File: src/rtl/onl_r4_pkg.sv
// Shared defaults and types for the radix-4 online adder stream checker.
// Digits are signed two's complement, MSD first on every stream.
package onl_r4_pkg;
  localparam int N_DEF   = 6;
  localparam int C_DEF   = 3;
  localparam int TMO_DEF = 16;

  typedef logic signed [C_DEF-1:0] digit_t;

  typedef enum logic [1:0] {
    S_IDLE,
    S_FEED,
    S_FLUSH,
    S_DONE
  } state_t;
endpackage

File: src/rtl/digit_shreg.sv
// Parallel-load shift register that presents one digit per shift, MSD first,
// and fills with zero digits behind the last real one.
module digit_shreg
  import onl_r4_pkg::*;
#(
  parameter int N = N_DEF,
  parameter int C = C_DEF
) (
  input  logic           clk,
  input  logic           rst,
  input  logic           load,
  input  logic           shift,
  input  logic [N*C-1:0] din,
  output logic [C-1:0]   dout
);
  logic [N*C-1:0] sr;

  always_ff @(posedge clk) begin
    if (rst) begin
      sr <= '0;
    end else if (load) begin
      sr <= din;
    end else if (shift) begin
      sr <= {sr[N*C-C-1:0], {C{1'b0}}};
    end
  end

  assign dout = sr[N*C-1 -: C];
endmodule

File: src/rtl/online_stream_check_r4.sv
// Feeds two radix-4 signed-digit operands serially to an online adder and
// checks its MSD-first result stream against an expected sum, with a timeout.
module online_stream_check_r4
  import onl_r4_pkg::*;
#(
  parameter int N   = N_DEF,
  parameter int C   = C_DEF,
  parameter int TMO = TMO_DEF
) (
  input  logic                   clk,
  input  logic                   rst,
  input  logic                   start,
  input  logic [N*C-1:0]         x,
  input  logic [N*C-1:0]         y,
  input  logic [(N+1)*C-1:0]     z_exp,
  output logic [C-1:0]           xd,
  output logic [C-1:0]           yd,
  output logic                   d_valid,
  input  logic [C-1:0]           zd,
  input  logic                   zd_valid,
  output logic                   busy,
  output logic                   done,
  output logic                   pass,
  output logic                   timeout,
  output logic [$clog2(N+2)-1:0] err_cnt,
  output logic [$clog2(N+1)-1:0] err_first,
  output state_t                 fsm_state
);
  localparam int EW = $clog2(N+2);
  localparam int FW = $clog2(N+1);
  localparam int TW = $clog2(TMO+1);
  localparam int ZW = (N+1)*C;

  // Handshake: xd/yd are consumed every cycle d_valid=1 (no backpressure);
  // zd is taken every cycle zd_valid=1 while busy, otherwise dropped.

  state_t          state, state_next;
  logic [ZW-1:0]   z_sr;
  logic [TW-1:0]   cyc_cnt;
  logic [FW-1:0]   feed_cnt;
  logic [EW-1:0]   rcv_cnt;
  logic [EW-1:0]   err_cnt_next;
  logic [C-1:0]    x_dig, y_dig, exp_dig;
  logic            accept, zd_hit, mismatch, last_digit, tmo_hit;

  digit_shreg #(.N(N), .C(C)) u_x_sr (
    .clk(clk), .rst(rst), .load(accept), .shift(state == S_FEED),
    .din(x), .dout(x_dig)
  );

  digit_shreg #(.N(N), .C(C)) u_y_sr (
    .clk(clk), .rst(rst), .load(accept), .shift(state == S_FEED),
    .din(y), .dout(y_dig)
  );

  always_comb begin
    busy         = (state == S_FEED) || (state == S_FLUSH);
    accept       = start && !busy;
    exp_dig      = z_sr[ZW-1 -: C];
    zd_hit       = zd_valid && busy;
    mismatch     = zd_hit && (zd != exp_dig);
    last_digit   = zd_hit && (rcv_cnt == EW'(N));
    // A final digit on the timeout cycle still completes the test.
    tmo_hit      = busy && ((cyc_cnt + TW'(1)) == TW'(TMO));
    err_cnt_next = err_cnt + EW'(mismatch);
    state_next   = state;
    case (state)
      S_IDLE, S_DONE: if (accept) state_next = S_FEED;
      S_FEED: begin
        if (last_digit || tmo_hit)         state_next = S_DONE;
        else if (feed_cnt == FW'(N-1))     state_next = S_FLUSH;
      end
      S_FLUSH: if (last_digit || tmo_hit) state_next = S_DONE;
      default: state_next = S_IDLE;
    endcase
    d_valid   = busy;
    xd        = (state == S_FEED) ? x_dig : '0;
    yd        = (state == S_FEED) ? y_dig : '0;
    fsm_state = state;
  end

  always_ff @(posedge clk) begin
    if (rst) begin
      state     <= S_IDLE;
      z_sr      <= '0;
      cyc_cnt   <= '0;
      feed_cnt  <= '0;
      rcv_cnt   <= '0;
      done      <= 1'b0;
      pass      <= 1'b0;
      timeout   <= 1'b0;
      err_cnt   <= '0;
      err_first <= '0;
    end else begin
      state <= state_next;
      if (accept) begin
        z_sr      <= z_exp;
        cyc_cnt   <= '0;
        feed_cnt  <= '0;
        rcv_cnt   <= '0;
        done      <= 1'b0;
        pass      <= 1'b0;
        timeout   <= 1'b0;
        err_cnt   <= '0;
        err_first <= '0;
      end else if (busy) begin
        cyc_cnt <= cyc_cnt + TW'(1);
        if (state == S_FEED) feed_cnt <= feed_cnt + FW'(1);
        if (zd_hit) begin
          rcv_cnt <= rcv_cnt + EW'(1);
          z_sr    <= {z_sr[ZW-C-1:0], {C{1'b0}}};
          err_cnt <= err_cnt_next;
          if (mismatch && (err_cnt == '0)) err_first <= FW'(rcv_cnt);
        end
        if (state_next == S_DONE) begin
          done    <= 1'b1;
          timeout <= !last_digit;
          pass    <= last_digit && (err_cnt_next == '0);
        end
      end
    end
  end
endmodule
File: config.mk
export PLATFORM = ihp-sg13g2
export DESIGN_NAME = online_stream_check_r4
export DESIGN_NICKNAME = d
export VERILOG_FILES = /design/src/rtl/onl_r4_pkg.sv /design/src/rtl/digit_shreg.sv /design/src/rtl/online_stream_check_r4.sv
export SDC_FILE = /design/constraint.sdc
export NUM_CORES = 1
export LEC_CHECK = 0
export BUFFER_PORTS_ARGS = -buffer_cell sg13g2_buf_4
export CAP_MARGIN = 30
export CORE_ASPECT_RATIO = 1.5
export CORE_MARGIN = 22
export CORE_UTILIZATION = 57
export DETAILED_ROUTE_END_ITERATION = 7
export GPL_TIMING_DRIVEN = 0
export PLACE_DENSITY = 0.83
export SYNTH_ARGS = -nofsm -noshare
export SYNTH_HDL_FRONTEND = slang
export SYNTH_HIERARCHICAL = 1
export SYNTH_SLANG_ARGS = --single-unit
File: constraint.sdc
create_clock -name clk -period 1.93 [get_ports clk]
set_clock_uncertainty 0.15 [all_clocks]
set_input_delay 0.0965 -clock clk [delete_from_list [all_inputs] [get_ports clk]]
set_output_delay 0.0965 -clock clk [all_outputs]
set_load 0.01 [all_outputs]
### Yosys cells after proc, flatten, opt, wreduce, memory -nomap -nowiden

Cells that the tools add are included.

* register bits: 79
* input bits: 64
* logic and storage cells: 62

* $add $sub $neg: 4
* equal/unequal tests: 8
* muxes and demuxes: 14
* reductions and logical operators: 24

Operator list (count)
* two-way mux 18 bit: 4
* two-way mux 21 bit: 3
* two-way mux 2 bit: 4
* AND reduction 2 bit: 4
* logical AND 1 bit: 7
* adder 3 x 1 -> 3 bit (second input constant): 2
* equality test 2 bit (second input constant): 3
* equality test 3 bit (second input constant): 2
* zero test 3 bit: 2
* two-way mux 3 bit: 2
* case mux 2 bit (3 select lines): 1
* nonzero test 2 bit: 3
* adder 5 x 1 -> 5 bit (second input constant): 1
* equality test 5 bit (second input constant): 1
* OR reduction 2 bit: 2
* adder 3 x 1 -> 3 bit: 1
* != test 3 bit: 1
* AND reduction 3 bit: 1
* equality test 2 x 1 -> 1 bit (second input constant): 1
* zero test 1 bit: 2
* zero test 2 bit: 1
* logical OR 1 bit: 2

### Depth between registers and ports, before layout

Gate-level depths: netlist of run 1.

* depth after elaboration: 9
* gate-level depth with buffers: 9
* depth with buffers taken out: 6

### Hierarchy

The synthesis of run 1 kept the hierarchy.

Modules (own cells, without submodules)
* online_stream_check_r4: instances 1, cells an instance 247, area an instance 4198.5 um^2
* digit_shreg: instances 2, cells an instance 100, area an instance 1821.5 um^2

### Least setup slack after synthesis of run 1

Ideal clock, no wire load.

* path type: reg-to-reg
* start: reg state[0] (netlist: fsm_state[0])
* end: reg u_x_sr.sr[10]
* library setup time: 124 ps
* arrival: 1103 ps
* required time: 1656 ps
* slack: 553 ps
* stages on the path, launching flop included: 8
* buffers on the path: 3
* path through: dfrbpq_1 > nor2b_1 > buf_1 > buf_16 > buf_16 > mux2_1 > o21ai_1 > nor2_1

* cells in the longest elaborated chain, start to end: 5
* elaborated cells on any way between the ends: 7
* classes of those cells: 2 x eq/ne; 1 x mux; 4 x reduce/logical

RTL lines
* start, declared: RTL line online_stream_check_r4.sv:37 `state_t state, state_next;`
* start signal, assigned: RTL line online_stream_check_r4.sv:95 `state <= state_next;`
* equality test 2 x 1 -> 1 bit or equality test 2 bit (tied branches): RTL line online_stream_check_r4.sv:47, online_stream_check_r4.sv:57
* logical OR 1 bit: RTL line online_stream_check_r4.sv:57 `busy = (state == S_FEED) || (state == S_FLUSH);`
* zero test 1 bit: RTL line online_stream_check_r4.sv:58 `accept = start && !busy;`
* logical AND 1 bit: RTL line online_stream_check_r4.sv:58
* two-way mux 18 bit or nonzero test 2 bit (tied branches)
* end signal, assigned: RTL line digit_shreg.sv:22 `sr <= din;`
* end signal, assigned: RTL line digit_shreg.sv:24 `sr <= {sr[N*C-C-1:0], {C{1'b0}}};`
* end, declared: RTL line digit_shreg.sv:16 `logic [N*C-1:0] sr;`

Several ways; a longest one is shown, not always the timed one.
A chain may end at the register's enable or synchronous reset.

### Worst setup path in the final report of run 1

* start: reg state[0] (netlist: fsm_state[0])
* end: reg u_y_sr.sr[11]

* cells in the longest elaborated chain, start to end: 5
* elaborated cells on any way between the ends: 7
* classes of those cells: 2 x eq/ne; 1 x mux; 4 x reduce/logical

RTL lines (RTL line)
* equality test 2 x 1 -> 1 bit or equality test 2 bit (tied branches): online_stream_check_r4.sv:52, online_stream_check_r4.sv:57
* logical OR 1 bit: online_stream_check_r4.sv:57
* zero test 1 bit: online_stream_check_r4.sv:58
* logical AND 1 bit: online_stream_check_r4.sv:58
* two-way mux 18 bit or nonzero test 2 bit (tied branches)
* end signal, assigned: digit_shreg.sv:22
* end signal, assigned: digit_shreg.sv:24
* end, declared: digit_shreg.sv:16

Several ways; a longest one is shown, not always the timed one.

==> results.sh, run 1 <==
export IMPL_cpPeakStageDelay_ns=0.25
export IMPL_synthSimpleGateAreaFrac=0.227
export IMPL_cts_tree="built"
export IMPL_final_common_cell="buf_4"
export IMPL_fin_crit_sh=0.930
export IMPL_crit_path_max_fanout=8
export IMPL_synth_comb_area_leader="simple AND/OR/NAND/NOR gates"
export IMPL_antenna_cells=0
export IMPL_synth_largest_area_cell="dfrbpq_1"
export IMPL_postRouteAntennaNets=0
export IMPL_yosysTopAreaCellShare=0.494
export IMPL_layout_nets=777
export IMPL_routed_via_density=5.87
export IMPL_tightest_slew_ns=0.318
export IMPL_drv_cap=0
export IMPL_drt_metal2_wl_um=10600
export IMPL_cp_cell_sequence="nor2b_1 -> buf_1 -> buf_2 -> buf_16 -> buf_16 -> buf_2 -> mux2_1 -> o21ai_1 -> nor2_1"
export IMPL_fin_ws_ns=0.136
export IMPL_grt_pass1_wl_um=29200
export IMPL_ys_flop_type="dfrbpq_1"
export IMPL_fmax_ghz=0.557
export IMPL_synth_xor_area_share=0.0259
export IMPL_slew_headroom=0.873
export IMPL_first_pass_iters=5
export IMPL_syn_area_per_cell_sq_um=17.5
export IMPL_leakagePower_uw=0.236
export IMPL_hold_violations=0
export IMPL_wirelength_um=18600
export IMPL_grt_overflow=0
export IMPL_wl_metal4_um=1400
export IMPL_drv_fanout=1
export IMPL_critical_path_required_ns=1.95
export IMPL_clk_latency_ns=0.30
export IMPL_gp_congestion=0.539
export IMPL_critPathKind="reg -> reg"
export IMPL_syn_to_final_growth_pct=47.0
export IMPL_rrSetupSlack_ns=0.14
export IMPL_synthCells=447
export IMPL_critPathBufInv=5
export IMPL_drive_above_1_share=0.205
export IMPL_layout_common_cells="buf_4, dfrbpq_1, tiehi"
export IMPL_coreArea_sq_um=13400
export IMPL_vias=4181
export IMPL_syn_area_sq_um=7840
export IMPL_dieHeight_um=188
export IMPL_ys_top_cells_by_area="dfrbpq_1, nor2_1, mux2_1"
export IMPL_cpMaxStageDelayCell="dfrbpq_1"
export IMPL_hold_class="in -> reg"
export IMPL_maxSlewViolCount=0
export IMPL_synth_warnings=5
export IMPL_pin_count=83
export IMPL_dieArea_sq_um=26200
export IMPL_cts_setup_buffers=0
export IMPL_crit_family="buffers and inverters"
export IMPL_dp_hpwl_um=12600
export IMPL_setup_viol=0
export IMPL_synth_distinct_cells=32
export IMPL_grt_max_degree=17
export IMPL_synth_compound_area_frac=0.0891
export IMPL_route_detailed_drc=0
export IMPL_power_uw=4700
export IMPL_wire_per_inst_um=26.2
export IMPL_portBuffers=80
export IMPL_grt_total_usage=0.101
export IMPL_numClockSinks=79
export IMPL_yosysSeqAreaShare=0.494
export IMPL_ys_ff_latch=79
export IMPL_rsz0062_at_grt="false"
export IMPL_cts_max_level=4
export IMPL_drt_iter0_drc=347
export IMPL_outcome="complete, but fails checks"
export IMPL_ctsLongestPathBuffers=2
export IMPL_numCtsBuffers=17
export IMPL_worstSetupStartpointType="flop"
export IMPL_finalCriticalPeriod_ns=1.79
export IMPL_pre_cts_slack_ns=-0.000295
export IMPL_antenna_found_initial=0
export IMPL_critPathArrivalTime_ns=1.81
export IMPL_powerDensity_nw_per_um2=407
export IMPL_start_util=0.587
export IMPL_violations="max-fanout violations"
export IMPL_fp_dieW_um=140
export IMPL_peakVddDrop_v=0.00400
export IMPL_wl_metal3_um=6610
export IMPL_synthMuxAreaShare=0.0861
export IMPL_cts_reportedPaths_clkPinSlew_ns=0.03
export IMPL_taps=0
export IMPL_grt_pass1_vias=4151
export IMPL_std_cell_rows=37
export IMPL_cp_end_kind="flop"
export IMPL_root_buffer="buf_8"
## cell families (layout without fill, tap and decap cells)
logic type	after synthesis	after routing
buffers and inverters	53	242
AOI/OAI and AO/OA	64	64
and+or+nand+nor	198	198
other	3	79
DFF	79	79
xor gates and xnor gates	14	14
muxes	36	36
## sequential cells by signal (all words and copies together) (netlist names)
signal	flops
pass	1
timeout	1
done	1
cyc_cnt	5
feed_cnt	3
u_y_sr/sr	18
z_sr	21
rcv_cnt	3
fsm_state	2
err_cnt	3
u_x_sr/sr	18
err_first	3
## final timing paths
| check | start | to | cells after the start |
|---|---|---|---|
| setup reg to reg | fsm_state[0] | u_y_sr/sr[11] | 9 |
| hold / removal | start | z_sr[0] | 5 |
| setup / recovery | fsm_state[0] | u_y_sr/sr[11] | 9 |
| hold reg to reg | z_sr[2] | z_sr[2] | 2 |
## routing by layer
metal	share of wire	global-route usage
Metal2	0.57	0.298
Metal4	0.075	0.00299
Metal5	0	0
Metal3	0.35	0.126
## cells in the mapped netlist (3+ instances only)
master / n
xor2_1: 10
and2_1: 16
buf_4: 7
mux2_1: 24
inv_1: 9
nor2_1: 70
buf_1: 24
mux2_2: 12
buf_16: 4
buf_2: 8
tiehi: 3
xnor2_1: 4
and3_1: 19
a21oi_1: 5
o21ai_1: 33
nor2b_1: 7
a221oi_1: 19
dfrbpq_1: 79
nand2b_1: 31
nand4_1: 4
nand3_1: 6
a22oi_1: 6
nor3_1: 24
nand2_1: 11
## worst register-to-register path, stage by stage, from the launching register on
cell and delay, ns:
dfrbpq_1 0.25, nor2b_1 0.16, buf_1 0.18, buf_2 0.19
buf_16 0.12, buf_16 0.07, buf_2 0.14, mux2_1 0.19
o21ai_1 0.14, nor2_1 0.08
## power breakdown
part,switching [uW],internal [uW]
Clock,525,1240
Sequential,39.0,2340
Combinational,240,315
Total,804,3890
## layout make-up
cell class	count	area, sq um
multi-input cells	312	3360
tie cells	79	573
fillers	406	1830
clock inverters	1	5.44
flip-flops and latches	79	3870
clock buffers	17	749
inverters	10	61.7
repair buffers	171	2380
plain buffers	43	530
## per-stage QoR
stage	hold slack (ns)	std cells	util	setup TNS, ns	area, sq um
6_report	0.0157	712	0.863	0	11500
5_1_grt	0.0293	712	0.863	0	11500
4_1_cts	0.0375	712	0.862	0	11500
3_5_place_dp	0.0760	635	0.733	-0.000295	9790
3_3_place_gp	0.120	603	0.715	0	9550
2_1_floorplan	0.0523	523	-	0	8390
## what timing repair did
action | CTS | global route
setup endpoints to repair | 17 | 29
hold buffers | 59 | 0
endpoints found under the hold margin | 62 | 0
gates resized for setup | 3 | 9
No activity file was read; power rests on OpenSTA's default activity.
==> run 2, diff against run 1 <==
--- a/config.mk
+++ b/config.mk
@@ -5,14 +5,15 @@
 export SDC_FILE = /design/constraint.sdc
 export NUM_CORES = 1
 export LEC_CHECK = 0
+export ABC_AREA = 1
 export BUFFER_PORTS_ARGS = -buffer_cell sg13g2_buf_4
 export CAP_MARGIN = 30
 export CORE_ASPECT_RATIO = 1.5
 export CORE_MARGIN = 22
-export CORE_UTILIZATION = 57
+export CORE_UTILIZATION = 56
 export DETAILED_ROUTE_END_ITERATION = 7
 export GPL_TIMING_DRIVEN = 0
-export PLACE_DENSITY = 0.83
+export PLACE_DENSITY = 0.82
 export SYNTH_ARGS = -nofsm -noshare
 export SYNTH_HDL_FRONTEND = slang
 export SYNTH_HIERARCHICAL = 1
==> run 2 against run 1 <==
The run still ends with max-fanout violations unresolved. Synthesized cell count grew 9.4%. Wire length down 3.0%. Combinational power down 13%. Power fell by 2.1%. Critical path type unchanged. Non-clock buffer count is 6 lower. Via count shrank 0.41%. Fmax fell by 3.1%. Hold slack improved by 0.021 ns. Highest routed layer is now Metal5. Core utilization shrank 0.95 points. Cell count up 6.5%.
==> results.sh, run 2 <==
export IMPL_grt_overflow=0
export IMPL_hold_violations=0
export IMPL_fp_dieW_um=138
export IMPL_numCtsBuffers=17
export IMPL_dieArea_sq_um=25500
export IMPL_dp_hpwl_um=12100
export IMPL_grt_pass1_vias=4193
export IMPL_synth_compound_area_frac=0.0858
export IMPL_finalCriticalPeriod_ns=1.85
export IMPL_syn_to_final_growth_pct=50.7
export IMPL_std_cell_rows=37
export IMPL_portBuffers=82
export IMPL_yosysTopAreaCellShare=0.522
export IMPL_p_switching_uw=783
export IMPL_setup_viol=0
export IMPL_pin_count=83
export IMPL_ys_top_cells_by_area="dfrbpq_1, nand2_1, nor2b_1"
export IMPL_syn_area_sq_um=7420
export IMPL_setup_tns_ns=0
export IMPL_clk_latency_ns=0.29
export IMPL_antenna_cells=0
export IMPL_intPower_uw=3820
export IMPL_grt_pass1_wl_um=28600
export IMPL_critPathKind="reg -> reg"
export IMPL_cp_end_kind="flop"
export IMPL_synthSimpleGateAreaFrac=0.314
export IMPL_syn_area_per_cell_sq_um=15.2
export IMPL_critical_path_required_ns=1.95
export IMPL_yosysSeqAreaShare=0.522
export IMPL_drv_fanout=1
export IMPL_route_detailed_drc=0
export IMPL_peakVddDrop_v=0.00610
export IMPL_critPathArrivalTime_ns=1.88
export IMPL_antenna_found_initial=0
export IMPL_ctsLongestPathBuffers=2
export IMPL_reg2reg_from="fsm_state[1]"
export IMPL_post_synth_top_count_cell="nand2_1"
export IMPL_synth_warnings=5
export IMPL_outcome="complete, but fails checks"
export IMPL_grt_total_usage=0.101
export IMPL_taps=0
export IMPL_slew_headroom=0.899
export IMPL_synth_comb_area_leader="simple AND/OR/NAND/NOR gates"
export IMPL_ys_flop_type="dfrbpq_1"
export IMPL_p_comb_frac=0.105
export IMPL_fmax_ghz=0.540
export IMPL_tightest_slew_ns=0.252
export IMPL_wire_per_inst_um=23.9
export IMPL_regMostFlops="z_sr"
export IMPL_drive_above_1_share=0.195
export IMPL_nFillCells=424
export IMPL_vias=4164
export IMPL_powerDensity_nw_per_um2=412
export IMPL_holdWs_ns=0.0363
export IMPL_drv_cap=0
export IMPL_dp_cells=676
export IMPL_cts_tree="built"
export IMPL_layout_common_cells="nand2_1, buf_4, tiehi"
export IMPL_cts_max_level=4
export IMPL_coreArea_sq_um=13100
export IMPL_worstSetupStartpointType="flop"
export IMPL_grt_max_degree=17
export IMPL_rsz0062_at_grt="true"
export IMPL_synth_xor_area_share=0.00979
export IMPL_fin_util=0.854
export IMPL_power_frac_clock=0.384
export IMPL_postRouteAntennaNets=0
export IMPL_cts_reportedPaths_clkPinSlew_ns=0.03
export IMPL_final_common_cell="nand2_1"
export IMPL_dieHeight_um=185
export IMPL_startpoint="fsm_state[1]"
export IMPL_hold_class="in -> reg"
export IMPL_layout_nets=823
export IMPL_start_util=0.566
export IMPL_reg2reg_to="u_y_sr/sr[2]"
export IMPL_sw_frac_of_total=0.170
export IMPL_crit_end="u_y_sr/sr[2]"
export IMPL_rrSetupSlack_ns=0.08
export IMPL_ys_ff_latch=79
export IMPL_maxSlewViolCount=0
export IMPL_synth_distinct_cells=26
export IMPL_leakagePower_uw=0.232
export IMPL_reg_top3="z_sr (21), u_x_sr/sr (18), u_y_sr/sr (18)"
export IMPL_yosys_top_cells_count="nand2_1, dfrbpq_1, nor2b_1"
export IMPL_crit_path_max_fanout=8
export IMPL_first_pass_iters=4
export IMPL_finalNonFillerCells=758
export IMPL_largest_reg_flops=21
export IMPL_numClockSinks=79
export IMPL_rr_worst_depth=13
export IMPL_root_buffer="buf_8"
export IMPL_violations="max-fanout violations"
export IMPL_gp_congestion=0.547
export IMPL_synthMuxAreaShare=0
export IMPL_synthCells=489
export IMPL_routed_via_density=5.49
export IMPL_synth_largest_area_cell="dfrbpq_1"
export IMPL_drt_iter0_drc=265
export IMPL_wirelength_um=18100
export IMPL_fin_crit_sh=0.959
export IMPL_p_seq_frac=0.511
run 2: layer usage:
metal / global-route usage / routed length, um
Metal2: 0.299 / 10500
Metal3: 0.128 / 6580
Metal4: 0.00318 / 1010
Metal5: 0 / 24
run 2: power groups by stage:
stage / Clock, uW / Combinational (uW) / Sequential [uW]
4_1_cts: 1780 / 460 / 2350
2_1_floorplan: 0 / 216 / 2360
5_1_grt: 1850 / 522 / 2360
3_3_place_gp: 0 / 348 / 2360
3_5_place_dp: 0 / 376 / 2370
6_report: 1770 / 481 / 2350
run 2: how the worst min path moves through the flow:
stage / depth (start not counted) / from / end / slack (ns)
6_report: 4 / zd_valid / err_cnt[1] / 0.04
2_1_floorplan: 1 / rst / u_x_sr/sr[12] / -0.0008
3_3_place_gp: 2 / done / done / 0.14
4_1_cts: 4 / zd_valid / err_cnt[1] / 0.01
5_1_grt: 4 / zd_valid / err_cnt[1] / 0.04
3_5_place_dp: 2 / u_y_sr/sr[14] / u_y_sr/sr[14] / 0.15
run 2: timing repair:
item,4_1_cts,5_1_grt
endpoints found under the setup margin,36,18
pin swaps,2,1
hold buffers,60,0
hold endpoints to repair,59,0
resized for setup,8,9
setup buffers,2,2
run 2: area by class of cell:
cell class	instances	area, sq um	area share
Clock inverter	1	5.44	0.000487
Sequential cell	79	3870	0.347
Timing Repair Buffer	175	2440	0.218
Tie cell	79	573	0.0513
Multi-Input combinational cell	349	3040	0.272
Inverter	25	149	0.0133
Buffer	33	341	0.0305
Clock buffer	17	749	0.0671
run 2: critical path, cell delays in order, from the launching register on:
cell           delay [ns]
dfrbpq_2             0.21
inv_1                0.04
nor2_1               0.05
nor2_2               0.12
inv_4                0.06
nor2_2               0.07
buf_1                0.09
buf_4                0.11
buf_4                0.10
buf_4                0.11
buf_2                0.10
a22oi_1              0.09
nor2_1               0.07
dlygate4sd3_1        0.38
run 2: cell families (layout without fill, tap and decap cells):
family,after synthesis,count (layout)
flip-flops,79,79
AND/OR/NAND/NOR,280,280
other,3,79
buffers and inverters,58,251
AO/OA/AOI/OAI,64,64
XOR/XNOR,5,5
run 2: through the flow:
| step | setup WS (ns) | cell area [sq um] | total power [uW] |
|---|---|---|---|
| 2_1_floorplan | 0.239 | 7970 | 2580 |
| 3_3_place_gp | -0.104 | 9160 | 2710 |
| 3_5_place_dp | -0.368 | 9370 | 2740 |
| 4_1_cts | 0.0333 | 11100 | 4590 |
| 5_1_grt | -0.0390 | 11200 | 4730 |
| 6_report | 0.0795 | 11200 | 4600 |
==> run 3, diff against run 2 <==
--- a/config.mk
+++ b/config.mk
@@ -8,7 +8,7 @@
 export ABC_AREA = 1
 export BUFFER_PORTS_ARGS = -buffer_cell sg13g2_buf_4
 export CAP_MARGIN = 30
-export CORE_ASPECT_RATIO = 1.5
+export CORE_ASPECT_RATIO = 0.75
 export CORE_MARGIN = 22
 export CORE_UTILIZATION = 56
 export DETAILED_ROUTE_END_ITERATION = 7
==> run 3 against run 2 <==
Sequential power about the same. Global-route usage decreased by 0.74 points. Highest routed layer unchanged. Setup slack improved by 0.056 ns. Core utilization decreased by 2.5 points. The run still ends with max-fanout violations unresolved. Critical path depth increased by 1. Die area decreased by 0.41%. Clock-buffer cell count unchanged. Clock power decreased by 41%. Non-clock buffer count decreased by 2. Cell count decreased by 0.26%.
==> results.sh, run 3 (synthesis gave the netlist of run 2 again) <==
export IMPL_drt_iter0_drc=300
export IMPL_multi_input_area_sq_um=3040
export IMPL_grt_total_usage=0.0941
export IMPL_drt_metal2_wl_um=9410
export IMPL_powerDensity_nw_per_um2=359
export IMPL_fp_dieW_um=177
export IMPL_antenna_cells=0
export IMPL_setup_tns_ns=0
export IMPL_final_common_cell="nand2_1"
export IMPL_critPathKind="reg -> reg"
export IMPL_tightest_slew_ns=0.212
export IMPL_first_pass_iters=4
export IMPL_grt_pass1_wl_um=27100
export IMPL_power_uw=3870
export IMPL_dieArea_sq_um=25400
export IMPL_critPathBufInv=7
export IMPL_layout_nets=821
export IMPL_finalCriticalPeriod_ns=1.79
export IMPL_rsz0062_at_grt="false"
export IMPL_cts_tree="built"
export IMPL_taps=0
export IMPL_drv_fanout=1
export IMPL_cp_cell_sequence="inv_1 -> nor2_1 -> nor2_2 -> inv_2 -> nor2_2 -> buf_1 -> buf_4 -> nor2_2 -> buf_1 -> buf_8 -> buf_1 -> nand2_2 -> nor2b_1 -> nor2b_1"
export IMPL_grt_max_degree=17
export IMPL_numClockSinks=79
export IMPL_postRouteAntennaNets=0
export IMPL_wire_per_inst_um=22.8
export IMPL_crit_family="buffers and inverters"
export IMPL_route_detailed_drc=0
export IMPL_drive_above_1_share=0.192
export IMPL_ctsLongestPathBuffers=2
export IMPL_critical_path_required_ns=2.00
export IMPL_fin_util=0.829
export IMPL_std_cell_rows=26
export IMPL_leakagePower_uw=0.237
export IMPL_routed_via_density=5.34
export IMPL_rr_worst_depth=14
export IMPL_cts_reportedPaths_clkPinSlew_ns=0.03
export IMPL_vias=4039
export IMPL_antenna_found_initial=0
export IMPL_slew_headroom=0.916
export IMPL_nFillCells=454
export IMPL_seqCellArea_sq_um=3870
export IMPL_numCtsBuffers=17
export IMPL_cts_max_level=4
export IMPL_largest_reg_flops=21
export IMPL_start_util=0.570
export IMPL_cpMaxStageDelayCell="dfrbpq_2"
export IMPL_grt_pass1_vias=4232
export IMPL_rrSetupSlack_ns=0.14
export IMPL_peakVddDrop_v=0.00601
export IMPL_worstSetupStartpointType="flop"
export IMPL_wirelength_um=17300
export IMPL_holdWs_ns=0.0449
export IMPL_wl_metal4_um=663
export IMPL_clk_latency_ns=0.34
export IMPL_cp_end_kind="flop"
export IMPL_syn_to_final_growth_pct=45.5
export IMPL_fin_crit_sh=0.930
export IMPL_reg2reg_to="u_x_sr/sr[11]"
export IMPL_layout_common_cells="nand2_1, buf_4, tiehi"
export IMPL_pin_count=83
export IMPL_drv_cap=0
export IMPL_grt_overflow=0
export IMPL_crit_end="u_x_sr/sr[11]"
export IMPL_fmax_ghz=0.557
export IMPL_wl_metal3_um=7180
export IMPL_critPathArrivalTime_ns=1.86
export IMPL_dieHeight_um=144
export IMPL_setup_viol=0
export IMPL_reg_top3="z_sr (21), u_x_sr/sr (18), u_y_sr/sr (18)"
export IMPL_reg2reg_from="fsm_state[1]"
export IMPL_root_buffer="buf_4"
export IMPL_startpoint="fsm_state[1]"
export IMPL_portBuffers=82
export IMPL_outcome="complete, but fails checks"
export IMPL_hold_violations=0
export IMPL_crit_path_max_fanout=8
export IMPL_coreArea_sq_um=13000
export IMPL_place_area_sq_um=9370
export IMPL_maxSlewViolCount=0
export IMPL_dp_hpwl_um=12000
export IMPL_gp_congestion=0.528
export IMPL_hold_class="in -> reg"
export IMPL_cpPeakStageDelay_ns=0.21
export IMPL_violations="max-fanout violations"
export IMPL_critical_path_depth=14
export IMPL_finalInstanceArea_sq_um=10800
export IMPL_regMostFlops="z_sr"
[run 3: area by class of cell]
| class | count | area share |
|---|---|---|
| Timing Repair Buffer | 173 | 0.224 |
| Sequential cell | 79 | 0.359 |
| Buffer | 33 | 0.0314 |
| Clock buffer | 17 | 0.0363 |
| Multi-Input combinational cell | 349 | 0.282 |
| Inverter | 25 | 0.0134 |
| Tie cell | 79 | 0.0531 |
| Clock inverter | 1 | 0.000504 |
[run 3: worst register-to-register path: cells and delay by family (launching register included)]
family                 cells  stage delay, ns
buffers and inverters      7            0.82
DFF                        1            0.21
and+or+nand+nor            7            0.50
[run 3: worst min-delay path by stage]
| stage | cells after the start | slack (ns) | startpoint | to |
|---|---|---|---|---|
| 2_1_floorplan | 1 | -0.0008 | rst | u_x_sr/sr[12] |
| 3_3_place_gp | 2 | 0.14 | done | done |
| 3_5_place_dp | 3 | 0.15 | z_exp[1] | z_sr[1] |
| 4_1_cts | 6 | 0.03 | zd[0] | err_cnt[0] |
| 5_1_grt | 6 | 0.05 | zd[0] | err_cnt[0] |
| 6_report | 6 | 0.04 | zd[0] | err_cnt[0] |
[run 3: stage by stage]
step                      cells  setup slack (ns)
after CTS                   756            0.0354
after detailed placement    676            -0.405
after floorplan             565             0.239
final                       756             0.136
after global routing        756           0.00815
after global placement      647           -0.0976
[run 3: repair_timing]
action	CTS	global route
hold buffers	60	0
pin swaps	2	0
resized for setup	5	8
setup endpoints to repair	36	24
hold endpoints to repair	60	0
setup buffers	2	0
[run 3: routing by layer]
| metal | up-vias | track usage | share of wire |
|---|---|---|---|
| Metal1 | 2104 | - | - |
| Metal2 | 1801 | 0.245 | 0.54 |
| Metal3 | 130 | 0.140 | 0.42 |
| Metal4 | 4 | 0.00612 | 0.038 |
| Metal5 | - | 0 | 0.00081 |
[run 3: power breakdown]
group          total (uW)  switching [uW]  internal [uW]
clock                1050             421            626
combinational         477             220            256
sequential           2350            31.4           2320
total                3870             673           3200
